--- src/rtl/crtc_pkg.sv ---
// Shared types and helpers for the CRTC character/scan-line timing slice.
package crtc_pkg;

  localparam int unsigned CRTC_MA_WIDTH = 14;

  typedef enum logic {
    ROWS,
    ADJUST
  } vstate_t;

  // A programmed width of 0 stands for the longest pulse when zero_is_16 is set.
  function automatic logic [4:0] sync_width(input logic [3:0] w, input bit zero_is_16);
    return (w == 4'd0 && zero_is_16) ? 5'd16 : {1'b0, w};
  endfunction

endpackage

--- src/rtl/crtc_if.sv ---
// Register-file view and video outputs of the CRTC timing block.
interface crtc_if #(
  parameter int unsigned MA_WIDTH = crtc_pkg::CRTC_MA_WIDTH
) ();

  logic [7:0]          h_total;
  logic [7:0]          h_displayed;
  logic [7:0]          h_sync_pos;
  logic [3:0]          h_sync_width;
  logic [3:0]          v_sync_width;
  logic [6:0]          v_total;
  logic [4:0]          v_line_adjust;
  logic [6:0]          v_displayed;
  logic [6:0]          v_sync_pos;
  logic [4:0]          char_height;
  logic [MA_WIDTH-1:0] start_addr;

  logic                h_sync;
  logic                v_sync;
  logic                display_en;
  logic [MA_WIDTH-1:0] ma;
  logic [4:0]          ra;
  logic                frame_start;

  modport master (
    output h_total, h_displayed, h_sync_pos, h_sync_width, v_sync_width,
           v_total, v_line_adjust, v_displayed, v_sync_pos, char_height, start_addr,
    input  h_sync, v_sync, display_en, ma, ra, frame_start
  );

  modport slave (
    input  h_total, h_displayed, h_sync_pos, h_sync_width, v_sync_width,
           v_total, v_line_adjust, v_displayed, v_sync_pos, char_height, start_addr,
    output h_sync, v_sync, display_en, ma, ra, frame_start
  );

endinterface

--- src/rtl/crtc_sync_pulse.sv ---
// Fixed-width sync pulse: starts on a strobe, lasts `width` advances, ignores retriggers.
module crtc_sync_pulse (
  input  logic       clk,
  input  logic       reset_n,
  input  logic       adv,
  input  logic       start,
  input  logic [4:0] width,
  output logic       pulse
);

  logic [4:0] cnt;

  always_ff @(posedge clk or negedge reset_n) begin
    if (!reset_n) begin
      pulse <= 1'b0;
      cnt   <= '0;
    end else if (adv) begin
      if (pulse) begin
        // >= so a width reduced mid-pulse still terminates
        if (cnt + 5'd1 >= width) pulse <= 1'b0;
        cnt <= cnt + 5'd1;
      end else if (start && width != '0) begin
        pulse <= 1'b1;
        cnt   <= '0;
      end
    end
  end

endmodule

--- src/rtl/crtc_timing.sv ---
// CRTC character/scan-line sequencer: line/row/frame counters, syncs, MA/RA generation.
module crtc_timing
  import crtc_pkg::*;
#(
  parameter int unsigned MA_WIDTH        = CRTC_MA_WIDTH,
  parameter bit          SYNC_ZERO_IS_16 = 1'b1
) (
  input  logic  clk,
  input  logic  reset_n,
  input  logic  char_en,
  crtc_if.slave bus
);

  vstate_t             state, state_nx;
  logic [7:0]          h_cnt;
  logic [6:0]          row, row_nx;
  logic [4:0]          ra_cnt, ra_nx;
  logic [4:0]          adj_cnt, adj_nx;
  logic [MA_WIDTH-1:0] ma_row, ma_row_nx;
  logic                line_end, frame_end;
  logic                h_disp, v_disp;

  always_comb begin
    line_end  = (h_cnt >= bus.h_total);
    h_disp    = (h_cnt < bus.h_displayed);
    v_disp    = (state == ROWS) && (row < bus.v_displayed);
    state_nx  = state;
    row_nx    = row;
    ra_nx     = ra_cnt;
    adj_nx    = adj_cnt;
    ma_row_nx = ma_row;
    frame_end = 1'b0;
    if (line_end) begin
      if (state == ROWS) begin
        if (ra_cnt >= bus.char_height) begin
          ra_nx     = '0;
          ma_row_nx = ma_row + MA_WIDTH'(bus.h_displayed);
          if (row >= bus.v_total) begin
            if (bus.v_line_adjust != '0) begin
              state_nx = ADJUST;
              adj_nx   = '0;
            end else begin
              frame_end = 1'b1;
            end
          end else begin
            row_nx = row + 7'd1;
          end
        end else begin
          ra_nx = ra_cnt + 5'd1;
        end
      end else begin
        adj_nx = adj_cnt + 5'd1;
        ra_nx  = ra_cnt + 5'd1;
        if (adj_cnt == bus.v_line_adjust - 5'd1) frame_end = 1'b1;
      end
      // Frame end overrides the row-end address increment
      if (frame_end) begin
        state_nx  = ROWS;
        row_nx    = '0;
        ra_nx     = '0;
        adj_nx    = '0;
        ma_row_nx = bus.start_addr;
      end
    end
  end

  always_ff @(posedge clk or negedge reset_n) begin
    if (!reset_n) begin
      state           <= ROWS;
      h_cnt           <= '0;
      row             <= '0;
      ra_cnt          <= '0;
      adj_cnt         <= '0;
      ma_row          <= '0;
      bus.frame_start <= 1'b0;
      bus.display_en  <= 1'b0;
      bus.ma          <= '0;
      bus.ra          <= '0;
    end else begin
      bus.frame_start <= 1'b0;
      if (char_en) begin
        state           <= state_nx;
        h_cnt           <= line_end ? '0 : h_cnt + 8'd1;
        row             <= row_nx;
        ra_cnt          <= ra_nx;
        adj_cnt         <= adj_nx;
        ma_row          <= ma_row_nx;
        bus.frame_start <= frame_end;
        bus.display_en  <= h_disp && v_disp;
        bus.ma          <= ma_row + MA_WIDTH'(h_cnt);
        bus.ra          <= ra_cnt;
      end
    end
  end

  crtc_sync_pulse u_hsync (
    .clk     (clk),
    .reset_n (reset_n),
    .adv     (char_en),
    .start   (h_cnt == bus.h_sync_pos),
    .width   (sync_width(bus.h_sync_width, SYNC_ZERO_IS_16)),
    .pulse   (bus.h_sync)
  );

  // VSYNC starts on the line end that leads into the matching line
  crtc_sync_pulse u_vsync (
    .clk     (clk),
    .reset_n (reset_n),
    .adv     (char_en && line_end),
    .start   ((state_nx == ROWS) && (row_nx == bus.v_sync_pos) && (ra_nx == '0)),
    .width   (sync_width(bus.v_sync_width, SYNC_ZERO_IS_16)),
    .pulse   (bus.v_sync)
  );

endmodule

--- src/flat_wrapper.sv ---
// flat-port wrapper written by rule: the top's interface ports become plain ports
module crtc_timing_flat import crtc_pkg::*;
#(
  parameter int unsigned MA_WIDTH        = CRTC_MA_WIDTH,
  parameter bit          SYNC_ZERO_IS_16 = 1'b1
)
  (clk, reset_n, char_en, bus_h_total, bus_h_displayed, bus_h_sync_pos, bus_h_sync_width, bus_v_sync_width, bus_v_total, bus_v_line_adjust, bus_v_displayed, bus_v_sync_pos, bus_char_height, bus_start_addr, bus_h_sync, bus_v_sync, bus_display_en, bus_ma, bus_ra, bus_frame_start);
  crtc_if #(.MA_WIDTH(MA_WIDTH)) bus_i ();
  input  logic clk;
  input  logic reset_n;
  input  logic char_en;
  input wire logic [$bits(bus_i.h_total)-1:0] bus_h_total;
  input wire logic [$bits(bus_i.h_displayed)-1:0] bus_h_displayed;
  input wire logic [$bits(bus_i.h_sync_pos)-1:0] bus_h_sync_pos;
  input wire logic [$bits(bus_i.h_sync_width)-1:0] bus_h_sync_width;
  input wire logic [$bits(bus_i.v_sync_width)-1:0] bus_v_sync_width;
  input wire logic [$bits(bus_i.v_total)-1:0] bus_v_total;
  input wire logic [$bits(bus_i.v_line_adjust)-1:0] bus_v_line_adjust;
  input wire logic [$bits(bus_i.v_displayed)-1:0] bus_v_displayed;
  input wire logic [$bits(bus_i.v_sync_pos)-1:0] bus_v_sync_pos;
  input wire logic [$bits(bus_i.char_height)-1:0] bus_char_height;
  input wire logic [$bits(bus_i.start_addr)-1:0] bus_start_addr;
  output wire logic [$bits(bus_i.h_sync)-1:0] bus_h_sync;
  output wire logic [$bits(bus_i.v_sync)-1:0] bus_v_sync;
  output wire logic [$bits(bus_i.display_en)-1:0] bus_display_en;
  output wire logic [$bits(bus_i.ma)-1:0] bus_ma;
  output wire logic [$bits(bus_i.ra)-1:0] bus_ra;
  output wire logic [$bits(bus_i.frame_start)-1:0] bus_frame_start;
  assign bus_i.h_total = bus_h_total;
  assign bus_i.h_displayed = bus_h_displayed;
  assign bus_i.h_sync_pos = bus_h_sync_pos;
  assign bus_i.h_sync_width = bus_h_sync_width;
  assign bus_i.v_sync_width = bus_v_sync_width;
  assign bus_i.v_total = bus_v_total;
  assign bus_i.v_line_adjust = bus_v_line_adjust;
  assign bus_i.v_displayed = bus_v_displayed;
  assign bus_i.v_sync_pos = bus_v_sync_pos;
  assign bus_i.char_height = bus_char_height;
  assign bus_i.start_addr = bus_start_addr;
  assign bus_h_sync = bus_i.h_sync;
  assign bus_v_sync = bus_i.v_sync;
  assign bus_display_en = bus_i.display_en;
  assign bus_ma = bus_i.ma;
  assign bus_ra = bus_i.ra;
  assign bus_frame_start = bus_i.frame_start;
  crtc_timing #(.MA_WIDTH(MA_WIDTH), .SYNC_ZERO_IS_16(SYNC_ZERO_IS_16)) u_core (.clk(clk), .reset_n(reset_n), .char_en(char_en), .bus(bus_i));
endmodule
--- config.mk ---
export PLATFORM = ihp-sg13g2
export DESIGN_NAME = crtc_timing_flat
export DESIGN_NICKNAME = d
export VERILOG_FILES = /design/src/rtl/crtc_pkg.sv /design/src/rtl/crtc_if.sv /design/src/rtl/crtc_sync_pulse.sv /design/src/rtl/crtc_timing.sv /design/src/flat_wrapper.sv
export SDC_FILE = /design/constraint.sdc
export NUM_CORES = 1
export LEC_CHECK = 0
export BUFFER_PORTS_ARGS = -buffer_cell sg13g2_buf_2
export CAP_MARGIN = 20
export CORE_AREA = 18 18 209 212
export CTS_CLUSTER_DIAMETER = 40
export DETAILED_ROUTE_END_ITERATION = 8
export DIE_AREA = 0 0 227 230
export PLACE_DENSITY = 0.44
export SLEW_MARGIN = 20
export SYNTH_ARGS = -nofsm -noshare
export SYNTH_HDL_FRONTEND = slang
export SYNTH_SLANG_ARGS = --single-unit
--- constraint.sdc ---
create_clock -name clk -period 2 [get_ports clk]
set_input_delay 0.2 -clock clk [delete_from_list [all_inputs] [get_ports clk]]
set_output_delay 0.2 -clock clk [all_outputs]
set_load 0.03 [all_outputs]
==> results of run 1 <==
==> stage by stage <==
step	setup WS, ns	hold WS [ns]	total power [uW]	instance area, um2	setup TNS, ns
after floorplan	0.143	0.281	4490	10700	0
after global placement	-0.169	0.286	5280	12300	-1.33
after detailed placement	-0.179	0.289	5260	12300	-1.89
after CTS	-0.0899	0.103	7080	13200	-0.385
after global routing	-0.261	0.109	7560	13500	-1.44
final	-0.110	0.120	7080	13500	-0.501
==> layer usage <==
metal | vias up | part of all wire | global-route usage
Metal1 | 3374 | - | -
Metal2 | 2786 | 0.52 | 0.160
Metal3 | 59 | 0.47 | 0.120
Metal4 | 0 | 0.011 | 0
Metal5 | - | 0 | 0
==> sequential cells by signal (all words and copies together) (netlist names), 5 cells and up <==
register	flops
u_core.row	7
u_core.h_cnt	8
u_core.bus.ra	5
u_core.adj_cnt	5
u_core.bus.ma	14
u_core.u_vsync.cnt	5
u_core.ra_cnt	5
u_core.ma_row	14
u_core.u_hsync.cnt	5
==> worst max-delay path by stage <==
stage | to | slack (ns) | depth (start not counted)
finish | u_core.u_vsync.pulse | -0.11 | 17
global route | u_core.u_vsync.pulse | -0.26 | 15
CTS | u_core.u_vsync.pulse | -0.09 | 15
detailed placement | u_core.u_vsync.pulse | -0.18 | 14
global placement | u_core.u_vsync.pulse | -0.17 | 14
floorplan | u_core.u_vsync.pulse | 0.14 | 14
==> cell families after synthesis <==
group	after synthesis	synth area share
multiplexers	11	0.0186
buffers and inverters	124	0.0932
XOR/XNOR	44	0.0596
AND/OR/NAND/NOR	318	0.264
AO/OA/AOI/OAI	245	0.232
flip-flops	73	0.333
==> worst min-delay path, stage by stage <==
cell and delay [ns]:
buf_2 0.06, a21oi_1 0.07, o21ai_1 0.06
==> power by group through the flow <==
stage               Sequential, uW  Combinational [uW]  Clock, uW
finish                        2820                2500       1760
global route                  2880                2820       1870
CTS                           2820                2450       1800
detailed placement            2840                2420          0
global placement              2840                2440          0
floorplan                     2830                1660          0
==> final cells by class <==
class                   count  area [um2]  area share
clock buffers              17         749      0.0555
clock inverters             7        38.1     0.00282
inverters                  60         370      0.0274
multi-input cells         618        6240       0.463
flip-flops and latches     73        3590       0.266
repair buffers            281        2510       0.186
==> Yosys cell counts <==
cell type,instances,area (um2)
a21o_1,24,305
a21oi_1,58,526
a21oi_2,1,14.5
a221oi_1,23,334
a22oi_1,24,260
and2_1,11,99.8
and3_1,7,88.9
and4_1,2,29.0
buf_1,42,305
buf_16,1,45.4
buf_2,13,118
buf_4,3,43.5
buf_8,5,118
dfrbpq_1,73,3580
inv_1,55,299
inv_16,1,34.5
inv_2,2,14.5
inv_4,2,21.8
mux2_1,11,200
nand2_1,71,515
nand2_2,2,21.8
nand2b_1,24,218
nand3_1,27,245
nand3b_1,4,50.8
nand4_1,17,185
nor2_1,66,479
nor2_2,1,10.9
nor2b_1,15,136
nor3_1,34,308
nor3_2,7,114
nor4_1,11,120
nor4_2,1,21.8
o21ai_1,115,1040
or2_1,13,118
or3_1,4,50.8
or4_1,1,14.5
xnor2_1,39,566
xor2_1,5,72.6
==> what timing repair did <==
action                                  in CTS  in global routing
gates cloned                                 0                  0
setup buffers                               10                 12
endpoints found under the setup margin      19                 31
pin swaps                                   13                 20
gates resized for setup                      5                 41
==> run_results.csv, run 1 <==
group,metric,value,unit
timing,fmax,474,MHz
detailed_routing,dr_total_vias,6219,
critical_path,critPathSlowestCell,"dfrbpq_2",
detailed_routing,routed-wl-metal4,303,um
timing,setup_viol,6,
final_layout,num_antenna_cells,0,
critical_path,cp.required,2.18,ns
timing,min_period,2.11,ns
placement,dp_cells,1010,
final_layout,nets,1131,
final_layout,final_cell_mix,"buf_1, buf_2, o21ai_1",
critical_path,cp_top_family,"compound AO/OA/AOI/OAI gates",
final_layout,syn_to_final_growth,25.8,%
global_routing,grt_pass1_wl,41.5,mm
power,switching_share,0.313,
detailed_routing,drc,0,
floorplanning,rows,51,
logic_synthesis,ys_seq_area_frac,0.333,
detailed_routing,drtIter0Drc,250,
timing,fin_worst_skew,0.00441,ns
global_routing,first_global_vias,6453,
floorplanning,die_w,227,um
timing,drv_slew,0,
global_routing,grt_max_degree,17,
critical_path,cp_max_fo,6,
detailed_routing,drt-metal2-wl,13.8,mm
global_routing,antenna_found_initial,0,
clock_network,clk_pin_slew,0.03,ns
final_layout,finalNonFillerCells,1056,
critical_path,critPathLaunch,"u_core.row[4]",
placement,dp_hpwl,21.4,mm
critical_path,r2r_start,"u_core.row[4]",
critical_path,ff2ff_path_depth,17,
global_routing,groute.usage.overall,0.0690,
power,power_frac_comb,0.352,
detailed_routing,drtAntennaViolNets,0,
logic_synthesis,yosysWarnings,1,
timing,final_hold_viol_count,0,
logic_synthesis,syn_nets,895,
run_status,status,"finished with violations",
power,pwr-share-clk,0.249,
timing,tightest_slew,0.328,ns
logic_synthesis,synth_seq_cells,73,
clock_network,cts_root_buf,"buf_8",
worst_hold_path,worst_hold_path.endpoint,"u_core.ma_row[2]",
detailed_routing,drtPass1Iterations,4,
global_routing,grt_overflow,0,
clock_network,cts_tree,"built",
critical_path,end_kind,"flop",
power,seqPwrFrac,0.399,
job,max_cap_viol_count,0,
placement,gp_congestion,0.508,
final_layout,utilization,0.367,
final_layout,layout-drive-gt1-share,0.184,
clock_network,h-tree-depth,4,
timing,max_slew_margin,0.869,
critical_path,critPathBufInv,7,
worst_hold_path,hold_depth,3,
worst_hold_path,hold_class,"in2reg",
critical_path,cpPeakStageDelay,0.19,ns
logic_synthesis,netlist_instances,815,
timing,min_period_over_period,1.06,
detailed_routing,wl,26.7,mm
floorplanning,start_util,0.292,
power,p_per_area,525,mW/mm2
floorplanning,die-area,0.0522,mm2
clock_network,clockBufferDepth,2,
run_status,violations,"fanout limit, setup timing",
power,switching_power,2210,uW
final_layout,layout_commonest_cell,"buf_1",
logic_synthesis,syn_avg_cell_area,13.2,um2
timing,rsz0062_at_grt,"true",
critical_path,critPathLaunchType,"flop",
floorplanning,ioPinCount,103,
detailed_routing,route.metal3.wl,12.5,mm
clock_network,clkSinkCount,73,
logic_synthesis,netlist_area,0.0107,mm2
worst_hold_path,hp-start,"bus_start_addr[2]",
detailed_routing,vias_per_cell,5.89,
timing,fin_ws,-0.110,ns
critical_path,crit_arrival,2.29,ns
floorplanning,core,0.0367,mm2
placement,port_buffers,102,
detailed_routing,post_drt_wl_per_cell,25.3,um
floorplanning,fp.dieH,230,um
critical_path,regToRegEndpoint,"u_core.u_vsync.pulse",
timing,drv_fanout,1,
clock_network,cts_hold_buf,0,
clock_network,clkLatencyLatePin,0.30,ns
logic_synthesis,ys_types,38,
power,leakage,1.51,uW
power,peakVddDrop,0.0186,V
critical_path,worst-r2r-setup-slack,-0.11,ns
floorplanning,tapCellCount,0,
critical_path,worst-setup-path-type,"reg2reg",
power,internal-power,4870,uW
clock_network,cts_buffers,17,
critical_path,crit_path_cell_trace,"buf_8 -> inv_16 -> a221oi_1 -> buf_2 -> nand2_2 -> o21ai_1 -> buf_2 -> buf_1 -> buf_1 -> and3_1 -> nor4_1 -> a21o_1 -> a22oi_1 -> nand4_1 -> a221oi_1 -> buf_4 -> a21o_1",
final_layout,fill_cells,2489,
No activity file was read; power rests on OpenSTA's default activity.
==> run 2, diff against run 1 <==
CELL_PAD_IN_SITES_DETAIL_PLACEMENT = 1   (was default)
CELL_PAD_IN_SITES_GLOBAL_PLACEMENT = 1   (was default)
CORE_AREA = 22 22 213 216   (was 18 18 209 212)
CTS_CLUSTER_DIAMETER = 50   (was 40)
DIE_AREA = 0 0 235 238   (was 0 0 227 230)
PLACE_DENSITY = 0.55   (was 0.44)
==> run 2 against run 1 <==
Compared with the run above: critical path depth is 1 lower; register-to-register slack better by 0.02 ns; largest power group unchanged; non-clock buffer count is 7 higher; sequential power hardly changed; combinational power is 2% higher; critical endpoint is now u_core.u_vsync.cnt[3]; cell count is 0.66% higher; clock power hardly changed; utilization is 0.11 points lower; the run still ends with fanout limit, setup timing unresolved; sequential cell count stayed put; via count is 1.6% higher; die area is 7.1% higher; critical path type unchanged; hold slack worse by 0.011 ns.
==> run_results.csv, run 2 (same netlist as run 1, synthesis figures left out) <==
group,metric,value,unit
critical_path,critPathSlowestCell,"dfrbpq_2",
global_routing,groute.usage.overall,0.0679,
critical_path,end_kind,"flop",
floorplanning,rows,51,
final_layout,largest_registers,"u_core.bus.ma: 14 flops, u_core.ma_row: 14 flops, u_core.h_cnt: 8 flops",
job,max_cap_viol_count,0,
detailed_routing,dr_total_vias,6318,
clock_network,clkSinkCount,73,
floorplanning,die_w,235,um
critical_path,crit_arrival,2.27,ns
timing,min_period_over_period,1.04,
global_routing,grt_pass1_wl,44.5,mm
detailed_routing,drtAntennaViolNets,0,
final_layout,num_antenna_cells,0,
clock_network,cts_buffers,17,
timing,rsz0062_at_grt,"true",
power,seqPwrFrac,0.397,
run_status,violations,"fanout limit, setup timing",
global_routing,grt_max_degree,17,
detailed_routing,routed-wl-metal4,458,um
global_routing,antenna_found_initial,0,
power,pwr-share-clk,0.246,
critical_path,cp_max_fo,5,
floorplanning,fp.dieH,238,um
placement,port_buffers,102,
detailed_routing,drtIter0Drc,222,
final_layout,final_cell_mix,"buf_1, buf_2, o21ai_1",
timing,tightest_slew,0.341,ns
detailed_routing,drtPass1Iterations,4,
detailed_routing,drt-metal2-wl,14.5,mm
clock_network,clk_pin_slew,0.03,ns
detailed_routing,post_drt_wl_per_cell,26.7,um
clock_network,cts_root_buf,"buf_8",
global_routing,first_global_vias,6848,
run_status,status,"finished with violations",
detailed_routing,wl,28.4,mm
detailed_routing,drc,0,
final_layout,syn_to_final_growth,25.4,%
clock_network,h-tree-depth,4,
timing,drv_fanout,1,
floorplanning,core,0.0367,mm2
power,peakVddDrop,0.0123,V
critical_path,cpPeakStageDelay,0.24,ns
timing,fin_worst_skew,0.00514,ns
power,leakage,1.43,uW
critical_path,cp_top_family,"buffers and inverters",
critical_path,critPathLaunchType,"flop",
timing,hold_ws,0.109,ns
power,switching_share,0.317,
placement,dp_hpwl,22.9,mm
timing,setup_viol,6,
placement,dp_slack,-0.244,ns
final_layout,nets,1138,
floorplanning,start_util,0.292,
critical_path,worst-setup-path-type,"reg2reg",
floorplanning,tapCellCount,0,
floorplanning,ioPinCount,103,
timing,drv_slew,0,
critical_path,cp.required,2.18,ns
floorplanning,die-area,0.0559,mm2
final_layout,layout-drive-gt1-share,0.178,
timing,final_hold_viol_count,0,
clock_network,cts_hold_buf,0,
critical_path,critPathBufInv,7,
clock_network,clockBufferDepth,2,
timing,fin_ws,-0.0892,ns
detailed_routing,route.metal3.wl,13.4,mm
power,switching_power,2250,uW
timing,max_slew_margin,0.864,
placement,gp_congestion,0.516,
clock_network,cts_tree,"built",
power,power_frac_comb,0.357,
timing,min_period,2.09,ns
critical_path,crit_path_cell_trace,"inv_16 -> a221oi_1 -> buf_2 -> buf_8 -> a221oi_1 -> buf_2 -> nand3_1 -> buf_2 -> nor3_2 -> buf_1 -> nand3_1 -> o21ai_1 -> a22oi_1 -> a221oi_1 -> buf_2 -> o21ai_1",
clock_network,clkLatencyLatePin,0.30,ns
critical_path,path_common_cell,"buf_2",
global_routing,grt_overflow,0,
power,internal-power,4860,uW
timing,fmax,479,MHz
worst_hold_path,hold_class,"in2reg",
detailed_routing,vias_per_cell,5.94,
power,p_per_area,529,mW/mm2
final_layout,layout_commonest_cell,"buf_1",
==> run 2: changes by cell type in the layout (fill, tap and decap cells not counted), sizes merged <==
cell,change
buf,+7
==> run 2: routing by layer <==
metal,global-route usage,up-vias,part of all wire
Metal4,0.00108,2,0.016
Metal2,0.157,2862,0.51
Metal3,0.117,69,0.47
Metal5,0,-,0.00025
Metal1,-,3385,-
==> run 2: layout make-up <==
class	instances	area (um2)
clock buffer	17	749
multi-input combinational	618	6210
sequential	73	3590
clock inverter	7	38.1
inverter	60	370
fill	2737	23300
timing repair buffer	288	2500
==> run 2: worst paths after layout <==
path	from	to	slack, ns	cells after the start
setup / recovery	u_core.row[4]	u_core.u_vsync.cnt[3]	-0.09	16
hold / removal	bus_start_addr[2]	u_core.ma_row[2]	0.11	3
setup reg to reg	u_core.row[4]	u_core.u_vsync.cnt[3]	-0.09	16
hold reg to reg	u_core.bus.ma[9]	u_core.bus.ma[9]	0.30	2
max in group asynchronous	reset_n	u_core.u_hsync.cnt[1]	1.28	3
min in group asynchronous	reset_n	u_core.state	0.15	1
==> run 2: timing repair <==
| action | CTS | global route |
|---|---|---|
| setup buffers | 8 | 20 |
| gates resized for setup | 7 | 30 |
| endpoints found under the setup margin | 17 | 34 |
| pin swaps | 17 | 23 |
==> run 2: power groups by stage <==
stage          clock network, uW  registers [uW]  logic [uW]
2_1_floorplan                  0            2830        1660
3_5_place_dp                   0            2840        2460
6_report                    1750            2820        2540
5_1_grt                     1860            2870        2850
3_3_place_gp                   0            2840        2450
4_1_cts                     1790            2820        2500
==> run 2: metrics by stage <==
stage	setup TNS [ns]	power (uW)	cells	area (um2)	util
floorplan	0	4490	815	10700	-
finish	-0.516	7120	1063	13500	0.366
CTS	-0.348	7110	1043	13100	0.358
detailed placement	-1.91	5290	1012	12300	0.334
global route	-1.77	7580	1063	13500	0.366
global placement	-0.822	5280	1012	12300	0.334
==> run 2: worst reg2reg max path, stage delays in order (launching register included) <==
cell and delay [ns]:
dfrbpq_2 0.24, inv_16 0.04, a221oi_1 0.07, buf_2 0.11
buf_8 0.08, a221oi_1 0.17, buf_2 0.12, nand3_1 0.11
buf_2 0.11, nor3_2 0.16, buf_1 0.12, nand3_1 0.08
o21ai_1 0.06, a22oi_1 0.08, a221oi_1 0.20, buf_2 0.16
o21ai_1 0.06
==> run 3, diff against run 2 <==
SKIP_LAST_GASP = 1   (was default)
==> run 3 against run 2 <==
Compared with the run above: the run still ends with fanout limit, setup timing unresolved; cell area is 0.32% lower; sequential cell count is the same; fmax increased by 0.85%; sequential power about the same; routed wire length barely moved; clock power is essentially flat; non-clock buffer count fell by 2; worst setup slack better by 0.018 ns.
==> run_results.csv, run 3 (same netlist as run 1, synthesis figures left out) <==
group,metric,value,unit
timing,fin_ws,-0.0716,ns
critical_path,cp_max_fo,5,
critical_path,path_common_cell,"o21ai_1",
clock_network,cts_root_buf,"buf_8",
power,p_per_area,530,mW/mm2
placement,dp_cells,1012,
critical_path,critPathSlowestCell,"a221oi_1",
detailed_routing,drtIter0Drc,224,
critical_path,crit_arrival,2.25,ns
run_status,violations,"fanout limit, setup timing",
timing,rsz0062_at_grt,"true",
final_layout,layout-drive-gt1-share,0.174,
timing,setup_viol,6,
clock_network,cts_buffers,17,
placement,port_buffers,102,
detailed_routing,dr_total_vias,6289,
clock_network,clkLatencyLatePin,0.30,ns
detailed_routing,drtPass1Iterations,4,
run_status,status,"finished with violations",
detailed_routing,post_drt_wl_per_cell,26.7,um
clock_network,clk_pin_slew,0.03,ns
floorplanning,tapCellCount,0,
timing,min_period,2.07,ns
worst_hold_path,hold_class,"in2reg",
power,leakage,1.44,uW
floorplanning,die-area,0.0559,mm2
detailed_routing,wl,28.4,mm
timing,tightest_slew,0.341,ns
placement,gp_congestion,0.516,
final_layout,finalNonFillerCells,1061,
timing,fin_worst_skew,0.00540,ns
timing,drv_fanout,1,
final_layout,num_antenna_cells,0,
final_layout,layout_commonest_cell,"buf_1",
critical_path,crit_path_cell_trace,"xor2_1 -> a221oi_1 -> a221oi_1 -> buf_2 -> o21ai_1 -> o21ai_1 -> buf_2 -> nor3_2 -> buf_1 -> nand3_1 -> o21ai_1 -> a22oi_1 -> a221oi_1 -> buf_2 -> o21ai_1",
timing,max_slew_margin,0.864,
global_routing,grt_overflow,0,
floorplanning,ioPinCount,103,
floorplanning,rows,51,
floorplanning,core,0.0367,mm2
floorplanning,start_util,0.292,
floorplanning,die_w,235,um
timing,drv_slew,0,
final_layout,utilization,0.365,
critical_path,end_kind,"flop",
placement,dp_hpwl,22.9,mm
critical_path,cp.required,2.18,ns
power,peakVddDrop,0.0123,V
clock_network,clockBufferDepth,2,
final_layout,final_cell_mix,"buf_1, buf_2, o21ai_1",
clock_network,clkSinkCount,73,
clock_network,cts_tree,"built",
clock_network,cts_hold_buf,0,
timing,final_hold_viol_count,0,
timing,min_period_over_period,1.04,
clock_network,h-tree-depth,4,
timing,fmax,483,MHz
final_layout,syn_to_final_growth,25.0,%
detailed_routing,vias_per_cell,5.93,
floorplanning,fp.dieH,238,um
detailed_routing,drc,0,
critical_path,worst-setup-path-type,"reg2reg",
final_layout,largest_registers,"u_core.bus.ma: 14 flops, u_core.ma_row: 14 flops, u_core.h_cnt: 8 flops",
global_routing,groute.usage.overall,0.0679,
critical_path,cpPeakStageDelay,0.20,ns
global_routing,grt_pass1_wl,44.5,mm
detailed_routing,drtAntennaViolNets,0,
job,max_cap_viol_count,0,
global_routing,antenna_found_initial,0,
global_routing,first_global_vias,6848,
critical_path,critPathLaunchType,"flop",
global_routing,grt_max_degree,17,
final_layout,nets,1136,
[run 3: what timing repair did]
action                     4_1_cts  5_1_grt
resized for setup                6       25
gates cloned                     0        0
setup buffers                    8       19
pin swaps                        9       25
setup endpoints to repair       17       34
[run 3: power by group]
group          internal (uW)  switching (uW)  total, uW
sequential              2560             259       2820
clock                   1210             544       1750
combinational           1090            1440       2530
total                   4860            2250       7110
[run 3: metrics by stage]
stage	hold slack, ns	setup TNS (ns)	cell area [um2]	power, uW	setup slack (ns)
2_1_floorplan	0.281	0	10700	4490	0.143
3_3_place_gp	0.284	-0.822	12300	5280	-0.126
3_5_place_dp	0.289	-1.91	12300	5290	-0.244
4_1_cts	0.0953	-0.435	13100	7100	-0.0788
5_1_grt	0.104	-1.60	13400	7580	-0.251
6_report	0.109	-0.416	13400	7110	-0.0716
[run 3: path summary, 6_finish.rpt]
check / from / endpoint / slack [ns] / cells after the start
setup / recovery: u_core.h_cnt[2] / u_core.u_vsync.cnt[2] / -0.07 / 15
hold / removal: bus_start_addr[2] / u_core.ma_row[2] / 0.11 / 3
setup reg to reg: u_core.h_cnt[2] / u_core.u_vsync.cnt[2] / -0.07 / 15
hold reg to reg: u_core.bus.ma[9] / u_core.bus.ma[9] / 0.30 / 2
max in group asynchronous: reset_n / u_core.u_hsync.cnt[1] / 1.27 / 3
min in group asynchronous: reset_n / u_core.state / 0.14 / 1
[run 3: final cells by class]
type	count	area, um2
fillers	2740	23300
multi-input cells	618	6200
clock buffers	17	749
clock inverters	7	38.1
flip-flops and latches	73	3590
repair buffers	286	2460
inverters	60	370
[run 3: worst max-delay path: cells and delay by family (launching register included)]
family          cells  cell delay (ns)
flops               1             0.19
buf+inv             4             0.51
simple gates        2             0.27
xor+xnor            1             0.10
compound gates      8             0.88
[run 3: routing by layer]
layer | track usage | part of all wire | wire length (um) | up-vias
Metal1 | - | - | - | 3380
Metal2 | 0.157 | 0.51 | 14500 | 2854
Metal3 | 0.117 | 0.48 | 13500 | 53
Metal4 | 0.00108 | 0.013 | 357 | 2
Metal5 | 0 | 0.00025 | 7 | -
